==> config.mk <==
export PLATFORM = ihp-sg13g2
export DESIGN_NAME = adt7410_poller_flat
export DESIGN_NICKNAME = d
export VERILOG_FILES = /design/src/rtl/adt7410_poller_if.sv /design/src/rtl/adt7410_poller.sv /design/src/flat_wrapper.sv
export SDC_FILE = /design/constraint.sdc
export NUM_CORES = 1
export LEC_CHECK = 0
export BUFFER_PORTS_ARGS = -buffer_cell sg13g2_buf_2
export CAP_MARGIN = 5
export CORE_MARGIN = 20
export CORE_UTILIZATION = 25
export CTS_CLUSTER_SIZE = 4
export DETAILED_ROUTE_END_ITERATION = 8
export SKIP_LAST_GASP = 1
export SLEW_MARGIN = 20
export SYNTH_ARGS = -nofsm -noshare
export SYNTH_HDL_FRONTEND = slang
export SYNTH_SLANG_ARGS = --single-unit
==> constraint.sdc <==
create_clock -name clk -period 2.47 [get_ports clk]
set_input_delay 0.247 -clock clk [delete_from_list [all_inputs] [get_ports clk]]
set_output_delay 0.247 -clock clk [all_outputs]
set_load 0.05 [all_outputs]
==> src/rtl/adt7410_poller_if.sv <==
// adt7410_poller_if: request/response handshake between the poller and the I2C controller wrapper
interface adt7410_poller_if;
    logic       start;
    logic       rd_wr;
    logic [7:0] address;
    logic [6:0] bus_address;
    logic [7:0] data_to_send;
    logic [7:0] data_received;
    logic       busy;
    logic       done;
    logic       error;
    modport master (output start, rd_wr, address, bus_address, data_to_send,
                    input data_received, busy, done, error);
    modport slave (input start, rd_wr, address, bus_address, data_to_send,
                   output data_received, busy, done, error);
endinterface

==> src/rtl/adt7410_poller.sv <==
// adt7410_poller: writes the ADT7410 config once, then periodically reads MSB/LSB and publishes a 16-bit sample
module adt7410_poller #(
    parameter logic [6:0]  BUS_ADDRESS    = 7'h4B,
    parameter logic [7:0]  CONFIG_VALUE   = 8'h80,
    parameter int unsigned POLL_CYCLES    = 25_000_000,
    parameter int unsigned TIMEOUT_CYCLES = 1_000_000
) (
    input  logic                    clk,
    input  logic                    rst,
    input  logic                    enable,
    adt7410_poller_if.master        i2c,
    output logic [15:0]             temperature,
    output logic                    temp_valid,
    output logic [7:0]              error_count,
    output logic                    fault
);
    typedef enum logic [3:0] {
        IDLE, CFG_START, CFG_WAIT, PERIOD, MSB_START, MSB_WAIT, LSB_START, LSB_WAIT, PUBLISH, BACKOFF
    } state_t;
    state_t      state_q, state_d;
    logic        cfg_done_q, cfg_done_d;
    logic [31:0] cnt_q, cnt_d;
    logic        start_q, start_d;
    logic        rd_wr_q, rd_wr_d;
    logic [7:0]  addr_q, addr_d;
    logic [7:0]  data_q, data_d;
    logic [7:0]  msb_q, msb_d;
    logic [15:0] temp_q, temp_d;
    logic        valid_q, valid_d;
    logic [7:0]  err_q, err_d;
    logic        fault_q, fault_d;
    logic        waiting, launch, ok, fail, poll_end, lsb_ok;
    always_comb begin
        waiting  = state_q inside {CFG_WAIT, MSB_WAIT, LSB_WAIT};
        launch   = (state_q inside {CFG_START, MSB_START, LSB_START}) && !i2c.busy;
        ok       = waiting && i2c.done && !i2c.error;
        // done in the timeout cycle still counts as success
        fail     = waiting && (i2c.error || (!i2c.done && cnt_q == TIMEOUT_CYCLES));
        poll_end = cnt_q == POLL_CYCLES - 1;
        lsb_ok   = ok && state_q == LSB_WAIT;
    end
    always_comb begin
        state_d = state_q;
        case (state_q)
            IDLE:      if (enable) state_d = cfg_done_q ? PERIOD : CFG_START;
            CFG_START: if (launch) state_d = CFG_WAIT;
            MSB_START: if (launch) state_d = MSB_WAIT;
            LSB_START: if (launch) state_d = LSB_WAIT;
            CFG_WAIT:  state_d = fail ? BACKOFF : ok ? PERIOD : state_q;
            MSB_WAIT:  state_d = fail ? BACKOFF : ok ? LSB_START : state_q;
            LSB_WAIT:  state_d = fail ? BACKOFF : ok ? PUBLISH : state_q;
            PUBLISH:   state_d = PERIOD;
            PERIOD, BACKOFF: begin
                if (!enable) state_d = IDLE;
                else if (poll_end) state_d = cfg_done_q ? MSB_START : CFG_START;
            end
            default:   state_d = IDLE;
        endcase
        // one counter serves both the poll interval and the transaction timeout
        cnt_d      = (state_d != state_q) ? '0 : cnt_q + 32'd1;
        cfg_done_d = cfg_done_q | (ok && state_q == CFG_WAIT);
        start_d    = launch;
        rd_wr_d    = launch ? state_q != CFG_START : rd_wr_q;
        addr_d     = !launch ? addr_q : state_q == CFG_START ? 8'h03 : state_q == MSB_START ? 8'h00 : 8'h01;
        data_d     = (launch && state_q == CFG_START) ? CONFIG_VALUE : data_q;
        msb_d      = (ok && state_q == MSB_WAIT) ? i2c.data_received : fail ? 8'h00 : msb_q;
        temp_d     = lsb_ok ? {msb_q, i2c.data_received} : temp_q;
        valid_d    = lsb_ok;
        err_d      = (fail && err_q != 8'hFF) ? err_q + 8'd1 : err_q;
        fault_d    = fail | (fault_q & !lsb_ok);
    end
    always_ff @(posedge clk or posedge rst) begin
        if (rst) begin
            state_q    <= IDLE;
            cfg_done_q <= 1'b0;
            cnt_q      <= '0;
            start_q    <= 1'b0;
            rd_wr_q    <= 1'b0;
            addr_q     <= '0;
            data_q     <= '0;
            msb_q      <= '0;
            temp_q     <= '0;
            valid_q    <= 1'b0;
            err_q      <= '0;
            fault_q    <= 1'b0;
        end else begin
            state_q    <= state_d;
            cfg_done_q <= cfg_done_d;
            cnt_q      <= cnt_d;
            start_q    <= start_d;
            rd_wr_q    <= rd_wr_d;
            addr_q     <= addr_d;
            data_q     <= data_d;
            msb_q      <= msb_d;
            temp_q     <= temp_d;
            valid_q    <= valid_d;
            err_q      <= err_d;
            fault_q    <= fault_d;
        end
    end
    assign i2c.start        = start_q;
    assign i2c.rd_wr        = rd_wr_q;
    assign i2c.address      = addr_q;
    assign i2c.bus_address  = BUS_ADDRESS;
    assign i2c.data_to_send = data_q;
    assign temperature      = temp_q;
    assign temp_valid       = valid_q;
    assign error_count      = err_q;
    assign fault            = fault_q;
endmodule
==> src/flat_wrapper.sv <==
// flat-port wrapper written by rule: the top's interface ports become plain ports
module adt7410_poller_flat 
#(
    parameter logic [6:0]  BUS_ADDRESS    = 7'h4B,
    parameter logic [7:0]  CONFIG_VALUE   = 8'h80,
    parameter int unsigned POLL_CYCLES    = 25_000_000,
    parameter int unsigned TIMEOUT_CYCLES = 1_000_000
)
  (clk, rst, enable, temperature, temp_valid, error_count, fault, i2c_start, i2c_rd_wr, i2c_address, i2c_bus_address, i2c_data_to_send, i2c_data_received, i2c_busy, i2c_done, i2c_error);
  adt7410_poller_if i2c_i ();
  input  logic clk;
  input  logic rst;
  input  logic enable;
  output logic [15:0] temperature;
  output logic temp_valid;
  output logic [7:0] error_count;
  output logic fault;
  output wire logic [$bits(i2c_i.start)-1:0] i2c_start;
  output wire logic [$bits(i2c_i.rd_wr)-1:0] i2c_rd_wr;
  output wire logic [$bits(i2c_i.address)-1:0] i2c_address;
  output wire logic [$bits(i2c_i.bus_address)-1:0] i2c_bus_address;
  output wire logic [$bits(i2c_i.data_to_send)-1:0] i2c_data_to_send;
  input wire logic [$bits(i2c_i.data_received)-1:0] i2c_data_received;
  input wire logic [$bits(i2c_i.busy)-1:0] i2c_busy;
  input wire logic [$bits(i2c_i.done)-1:0] i2c_done;
  input wire logic [$bits(i2c_i.error)-1:0] i2c_error;
  assign i2c_start = i2c_i.start;
  assign i2c_rd_wr = i2c_i.rd_wr;
  assign i2c_address = i2c_i.address;
  assign i2c_bus_address = i2c_i.bus_address;
  assign i2c_data_to_send = i2c_i.data_to_send;
  assign i2c_i.data_received = i2c_data_received;
  assign i2c_i.busy = i2c_busy;
  assign i2c_i.done = i2c_done;
  assign i2c_i.error = i2c_error;
  adt7410_poller #(.BUS_ADDRESS(BUS_ADDRESS), .CONFIG_VALUE(CONFIG_VALUE), .POLL_CYCLES(POLL_CYCLES), .TIMEOUT_CYCLES(TIMEOUT_CYCLES)) u_core (.clk(clk), .rst(rst), .enable(enable), .i2c(i2c_i), .temperature(temperature), .temp_valid(temp_valid), .error_count(error_count), .fault(fault));
endmodule
### Word-level counts from Yosys, hierarchy flattened

Index checks and enable logic that the tools add are counted.

| cells by class | value |
|---|---|
| bitwise operators | 3 |
| multiplexer cells | 20 |
| add/subtract/negate cells | 2 |
| equal/unequal tests | 14 |
| reductions and logical operators | 20 |

Operators by type and width:

| operator | number |
|---|---|
| 2-to-1 mux 4 bit | 12 |
| one-hot mux 4 bit (9 select lines) | 1 |
| adder 32 x 1 -> 32 bit (second input constant) | 1 |
| == test 32 x 20 -> 1 bit (second input constant) | 1 |
| == test 32 x 25 -> 1 bit (second input constant) | 1 |
| 2-to-1 mux 32 bit | 1 |
| 2-to-1 mux 8 bit | 3 |
| == test 4 x 3 -> 1 bit (second input constant) | 4 |
| logical AND 1 bit | 10 |
| adder 8 x 1 -> 8 bit (second input constant) | 1 |
| == test 4 x 2 -> 1 bit (second input constant) | 2 |
| == test 4 bit (second input constant) | 2 |
| != test 8 bit (second input constant) | 1 |
| nonzero test 3 bit | 2 |
| == test 4 x 1 -> 1 bit (second input constant) | 1 |
| logical NOT 1 bit | 4 |
| logical NOT 4 bit | 1 |
| != test 4 x 1 -> 1 bit (second input constant) | 1 |
| != test 4 bit | 1 |
| 2-to-1 mux 3 bit | 1 |
| 2-to-1 mux 2 bit | 1 |
| OR 1 bit | 2 |
| nonzero test 2 bit | 1 |
| OR reduction 2 bit | 1 |
| 3 further kinds | 3 |

| word-level totals | value |
|---|---|
| flip-flop bits (word level) | 82 |
| output and inout bits | 51 |
| input port bits | 14 |

### Depth between registers and ports, before layout

Gate-level depths: netlist of the first run.

| depth | value |
|---|---|
| depth in word-level cells | 9 |
| depth in mapped cells | 10 |
| depth with buffers taken out | 6 |

### Worst setup path after synthesis of the first run

Ideal clock, no wire load.

| path | value |
|---|---|
| path type | register to register |
| start point | register u_core.cnt_q[1] |
| end point | register u_core.cnt_q[22] |
| path buffers | 3 |
| clock period less this slack | 1.497 ns |
| slack | 0.973 ns |
| data required time | 2.346 ns |
| stages on the path, launching flop included | 10 |
| data arrival time | 1.373 ns |
| library setup time | 0.124 ns |
| cell sequence | dfrbpq_1 -> or4_1 -> nor4_2 -> nand4_1 -> a21o_1 -> buf_4 -> a221oi_1 -> buf_4 -> buf_16 -> nor4_2 |

| between the ends | value |
|---|---|
| cells in the longest elaborated chain, start to end | 8 |
| elaborated cells between the ends (all ways) | 14 |
| those cells by class | 1 x add/sub; 3 x eq/ne; 7 x mux; 3 x reduce/logical |

Ends and longest elaborated chain:

| what | RTL line | text |
|---|---|---|
| start, declared | adt7410_poller.sv:22 | `logic [31:0] cnt_q, cnt_d;` |
| start signal, assigned | adt7410_poller.sv:89 | `cnt_q <= cnt_d;` |
| == test 32 x 20 -> 1 bit | adt7410_poller.sv:38 | `fail = waiting && (i2c.error \|\| (!i2c.done && cnt_q == TIMEOUT_CYCLES));` |
| logical AND 1 bit | adt7410_poller.sv:38 |  |
| logical OR 1 bit | adt7410_poller.sv:38 |  |
| logical AND 1 bit | adt7410_poller.sv:38 |  |
| 2-to-1 mux 4 bit (on tied branches) | adt7410_poller.sv:51, adt7410_poller.sv:49, adt7410_poller.sv:50 |  |
| one-hot mux 4 bit (9 select lines) | adt7410_poller.sv:44 | `case (state_q)` |
| != test 4 bit | adt7410_poller.sv:60 | `cnt_d = (state_d != state_q) ? '0 : cnt_q + 32'd1;` |
| 2-to-1 mux 32 bit (*) | adt7410_poller.sv:60 |  |
| named net u_core.cnt_d[22] | adt7410_poller.sv:22 |  |

The timed path passes the listed nets; every way through them passes the cells marked *.
A chain may end at the register's enable or synchronous reset.

### Final worst setup path of the first run

| path | value |
|---|---|
| start point | register u_core.cnt_q[0] |
| end point | register u_core.cnt_q[22] |

Same word-level chain as after synthesis.

==> out/metrics.cfg, run 1 <==
[placement]
port_buffers=44
post-place-ws_ns=0.483
hpwl_mm=10.8
gp_routability_congestion=0.491

[sta]
fmax_mhz=496
drv_fanout=1
setup-tns-final_ns=0
rsz0062_at_grt=false
setup_viol=0
post-route-min-period_ns=2.01
fin_skew_ns=0.00656
max_slew.worst_pin.slew_ns=0.603
slew_violations=0
hold_violations=0
fin_crit_sh_pct=81.6
setup_ws_ns=0.456
max_slew_margin_pct=76.0

[yosys]
yosys-top-cells-area=dfrbpq_1 (49%), nor4_2 (9.1%), nand2_1 (4.0%)
syn_avg_cell_area_um2=18.4
ys_seq_elements=76
synth_cell_type_count=36
syn_area_um2=7640
synth_warnings=1
yosys-top-cells-count=dfrbpq_1 (76), nand2_1 (42), nor4_2 (32)
synth_most_common_cell=dfrbpq_1
yosys_most_used_dff=dfrbpq_1
synth_top_cell_by_area=dfrbpq_1
ys_seq_area_share_pct=48.7
synth_top_area_share_pct=48.7
synthCells=415

[layout]
fillers=1938
finalNetCount=507
fin_util_pct=29.5
areaGrowthSynthToFinish_pct=14.3
multi_input_area_um2=3310
drive_above_1_share_pct=20.2
n_antenna_cell=0
seq_area_um2=3720

[global_routing]
grt_pass1_vias=3262
grt_remaining_overflow=0
grt_pass1_wl_mm=21.8
antenna_found_initial=0
grt_max_degree=17
grt_use_total_pct=4.08

[clock_network]
clock_path_buffers=2
cts_sinks=76
cts_inserted_buffers=17
h-tree-depth=4
clkTransAtPathRegs_ns=0.03
cts_tree=done
clk_latency_ns=0.29
cts_root_buf=buf_8
hold_buffers=0
cts_setup_buffers=0
post_cts_resized=0

[worst_setup_path]
crit_fanout=8
endpoint_kind=flip-flop
critPathBufInv=2
crit_path_cell_trace=nand4_1 > buf_1 > or4_1 > nor4_1 > nor3_1 > a221oi_1 > buf_1 > nor4_2
criticalPathCategory=flip-flop to flip-flop
start_kind=flip-flop
slowest_delay_ns=0.31
crit_required_ns=2.63
path_common_cell=buf_1
cpMaxStageDelayCell=nor4_1
worst_ep_arrival_time_ns=2.17
critPathTopFamily=simple AND/OR/NAND/NOR gates

[route]
num_vias=3144
drt_iter0_markers=123
antenna_left=0
wl_per_cell_um=28.6
drc=0
wirelength_mm=14.1
via_per_inst=6.35
dr.pass1.iters=4

[pwr]
power_density_nw_per_um2=486
p_leak_nw=1350
ir_worst_vdd_uv=4670
pwr-share-seq_pct=44.6
intPower_mw=3.05
switching_share_pct=28.1
combPwrFrac_pct=22.8
p_switching_mw=1.19
clkPwrFrac_pct=32.6

[floorplan]
core_area_um2=29600
die_w_um=215
num_rows=45
die-area_um2=46100
ios=65
start_util_pct=25.8
dieHeight_um=215
tapCellCount=0

[run]
maxCapViolCount=0

[status]
status=complete, but fails checks
violations=fanout limit

[min_path]
hold_path.class=input pin to flip-flop

==> area by class of cell <==
cell class	instances	share of cell area [%]
Timing Repair Buffer	84	7.98
Sequential cell	76	42.6
Clock inverter	4	0.249
Inverter	16	0.997
Tie cell	20	1.66
Clock buffer	17	8.58
Multi-Input combinational cell	278	37.9
==> logic make-up after synthesis <==
kind of cell,synth area share [%]
DFF,48.7
buffers and inverters,7.72
muxes,3.80
other,0.190
AOI/OAI and AO/OA,4.89
and+or+nand+nor,27.6
xor gates and xnor gates,7.03
==> power groups by stage <==
stage	sequential, mW	combinational [mW]	clock, mW
after floorplan	1.98	0.916	0
after global placement	1.90	0.936	0
after detailed placement	1.91	0.963	0
after CTS	1.89	0.966	1.40
after global routing	1.90	1.05	1.44
final	1.89	0.966	1.38
==> placed cells by master, fill, tap and decap left out, drive strengths merged <==
master  synthesis  routed
xor2           17      17
nor4           44      44
nor3           10      10
xnor2          20      20
a21oi           7       7
nor2           20      20
or2             8       8
dfrbpq         76      76
tiehi           1       4
a221oi          4       4
tielo           1      16
o21ai          20      20
buf            43     101
or3             1       1
nor2b           7       7
and2            2       2
nand3b          1       1
mux2           16      16
inv            16      20
a21o            3       3
nand3          17      17
nand2b         13      13
and4            2       2
nand2          43      43
nand4           9       9
and3            7       7
or4             4       4
a22oi           3       3
==> through the flow <==
stage / total power [mW] / instance area, µm² / hold slack, ns / cells
after floorplan: 2.89 / 7770 / 0.272 / 433
after global placement: 2.84 / 7960 / 0.276 / 474
after detailed placement: 2.87 / 7960 / 0.286 / 474
after CTS: 4.26 / 8730 / 0.105 / 495
after global routing: 4.40 / 8730 / 0.0995 / 495
final: 4.24 / 8730 / 0.124 / 495
==> worst paths after layout <==
check	slack, ns	depth (start not counted)	from	to
max in group asynchronous	1.44	5	rst	u_core.cnt_q[11]
hold reg to reg	0.29	2	u_core.msb_q[6]	u_core.msb_q[6]
hold / removal	0.12	3	i2c_data_received[2]	u_core.msb_q[2]
min in group asynchronous	0.31	2	rst	u_core.cnt_q[7]
setup reg to reg	0.46	8	u_core.cnt_q[0]	u_core.cnt_q[22]
setup / recovery	0.46	8	u_core.cnt_q[0]	u_core.cnt_q[22]
==> flip-flops by register name (all words and copies together), names as in the netlist <==
signal	count
u_core.i2c.address	2
u_core.i2c.start	1
u_core.msb_q	8
u_core.cfg_done_q	1
u_core.error_count	8
u_core.temperature	16
u_core.temp_valid	1
u_core.cnt_q	32
u_core.state_q	4
u_core.i2c.rd_wr	1
u_core.i2c.data_to_send	1
u_core.fault	1
==> metal layers <==
| layer | routed length [µm] | GRT usage [%] | up-vias |
|---|---|---|---|
| Metal1 | - | - | 1625 |
| Metal2 | 7610 | 10.6 | 1462 |
| Metal3 | 6200 | 6.21 | 57 |
| Metal4 | 334 | 0 | 0 |
| Metal5 | 0 | 0 | - |
==> worst register-to-register path: cells and delay by family, from the launching register on <==
kind	cells	stage delay, ns
compound gates	1	0.31
buf+inv	2	0.46
simple gates	5	0.86
flops	1	0.25
(Power assumes the default switching activity.)
==> run 2, diff against run 1 <==
clock period = 1.85 ns   (was 2.47 ns; I/O delays follow)
==> run 2 against run 1 <==
The flow still finishes with violations (fanout limit). First-iteration DRC count increased by 38%. Critical endpoint is now u_core.cnt_q[1]. Combinational power up 38%. Non-clock buffer count grew 13. Register-to-register slack lost 0.33 ns.
==> out/metrics.cfg, run 2 (synthesis results as in run 1) <==
[floorplan]
num_rows=45
die-area_um2=46100
start_util_pct=25.8
ios=65
tapCellCount=0
dieHeight_um=215
die_w_um=215
core_area_um2=29600

[pwr]
p_leak_nw=1350
clkPwrFrac_pct=32.2
switching_share_pct=27.6
intPower_mw=4.12
ir_worst_vdd_uv=7600
power_density_nw_per_um2=641
totalPowerFinal_mw=5.69
pwr-share-seq_pct=44.4
combPwrFrac_pct=23.4
p_switching_mw=1.57

[global_routing]
antenna_found_initial=0
use_metal4_pct=0.0967
grt_use_total_pct=4.12
grt_max_degree=17
grt_remaining_overflow=0
use_metal2_pct=10.5
top_usage_layer=Metal2
grtUsagemetal3_pct=6.37
grt_pass1_vias=3427
grt_pass1_wl_mm=22.1

[sta]
post-route-min-period_ns=1.73
setup-tns-final_ns=0
max_slew.worst_pin.slew_ns=0.300
drv_fanout=1
setup_viol=0
hold_violations=0
fmax_mhz=579
max_slew_margin_pct=88.0
fin_crit_sh_pct=93.3
rsz0062_at_grt=false
slew_violations=0
fin_skew_ns=0.00814

[clock_network]
cts_sinks=76
cts_tree=done
clkTransAtPathRegs_ns=0.03
clk_latency_ns=0.30
cts_inserted_buffers=17
cts_root_buf=buf_8
clock_path_buffers=2
h-tree-depth=4
hold_buffers=0

[min_path]
hold_path.class=input pin to flip-flop
worstHoldStart=i2c_data_received[5]
holdPathEnd=u_core.msb_q[5]
worstHoldPathCells=3

[layout]
fin_util_pct=29.9
n_antenna_cell=0
mostFrequentLayoutCell=dfrbpq_1
finalNetCount=520
areaGrowthSynthToFinish_pct=16.2
top_register=u_core.cnt_q
drive_above_1_share_pct=22.2
fillers=1931
layout_common_cells=dfrbpq_1 (76), buf_2 (58), nand2_1 (42)
largest_reg_flops=32

[status]
status=complete, but fails checks
violations=fanout limit

[worst_setup_path]
critPathLaunch=u_core.cnt_q[1]
r2r_cells=8
r2r_slack_ns=0.12
criticalPathCategory=flip-flop to flip-flop
worstReg2RegStart=u_core.cnt_q[1]
start_kind=flip-flop
crit_fanout=8
endpoint_kind=flip-flop
r2r-end=u_core.cnt_q[1]
crit_required_ns=2.01
worst_ep_arrival_time_ns=1.89

[route]
via_per_inst=6.41
num_vias=3257
drt_iter0_markers=170
dr.pass1.iters=4
antenna_left=0
wirelength_mm=13.9
drc=0
wl_per_cell_um=27.4

[placement]
port_buffers=44
gp_routability_congestion=0.480
hpwl_mm=10.8

[run]
maxCapViolCount=0

==> run 2: metal layers <==
layer,vias to the layer above,share of wire [%],routed length (µm)
Metal1,1656,-,-
Metal2,1512,52,7220
Metal3,86,44,6130
Metal4,3,3.9,546
Metal5,-,0.33,46
==> run 2: worst max-delay path by stage <==
stage	slack (ns)	cells after the start	end
5_1_grt	0.01	7	u_core.cnt_q[27]
3_3_place_gp	0.10	8	u_core.cnt_q[20]
2_1_floorplan	0.14	1	u_core.cfg_done_q
4_1_cts	0.03	8	u_core.cnt_q[10]
3_5_place_dp	0.05	8	u_core.cnt_q[10]
6_report	0.12	8	u_core.cnt_q[1]
==> run 2: final cells by class <==
| class | instances | area [µm²] | share of cell area (%) |
|---|---|---|---|
| multi-input combinational | 278 | 3330 | 37.6 |
| sequential | 76 | 3720 | 41.9 |
| inverter | 16 | 87.1 | 0.981 |
| clock inverter | 4 | 21.8 | 0.245 |
| tie | 20 | 145 | 1.64 |
| timing repair buffer | 97 | 816 | 9.20 |
| clock buffer | 17 | 749 | 8.44 |
==> run 2: critical path, cell delays in order (launching register included) <==
cell and delay (ns):
dfrbpq_1 0.22, or4_1 0.23, nor4_2 0.14, nand4_1 0.17
a21o_1 0.20, a221oi_1 0.18, buf_2 0.19, buf_2 0.18
nor4_1 0.08
==> run 2: what timing repair did <==
item,CTS,global route
endpoints found under the hold margin,0,0
setup buffers,0,2
gates resized for setup,0,5
setup endpoints to repair,0,24
==> run 2: power by group through the flow <==
stage / clock [mW] / combinational (mW) / sequential [mW]
global route: 1.92 / 1.46 / 2.55
global placement: 0 / 1.28 / 2.54
finish: 1.83 / 1.33 / 2.53
floorplan: 0 / 1.22 / 2.64
detailed placement: 0 / 1.30 / 2.55
CTS: 1.86 / 1.31 / 2.53
==> run 2: per-stage QoR <==
step | worst slack [ns] | std cells | hold slack (ns) | area [µm²]
2_1_floorplan | 0.136 | 433 | 0.272 | 7770
3_3_place_gp | 0.102 | 485 | 0.282 | 8060
3_5_place_dp | 0.0483 | 485 | 0.275 | 8060
4_1_cts | 0.0307 | 506 | 0.0410 | 8830
5_1_grt | 0.0146 | 508 | 0.0464 | 8880
6_report | 0.123 | 508 | 0.0577 | 8880
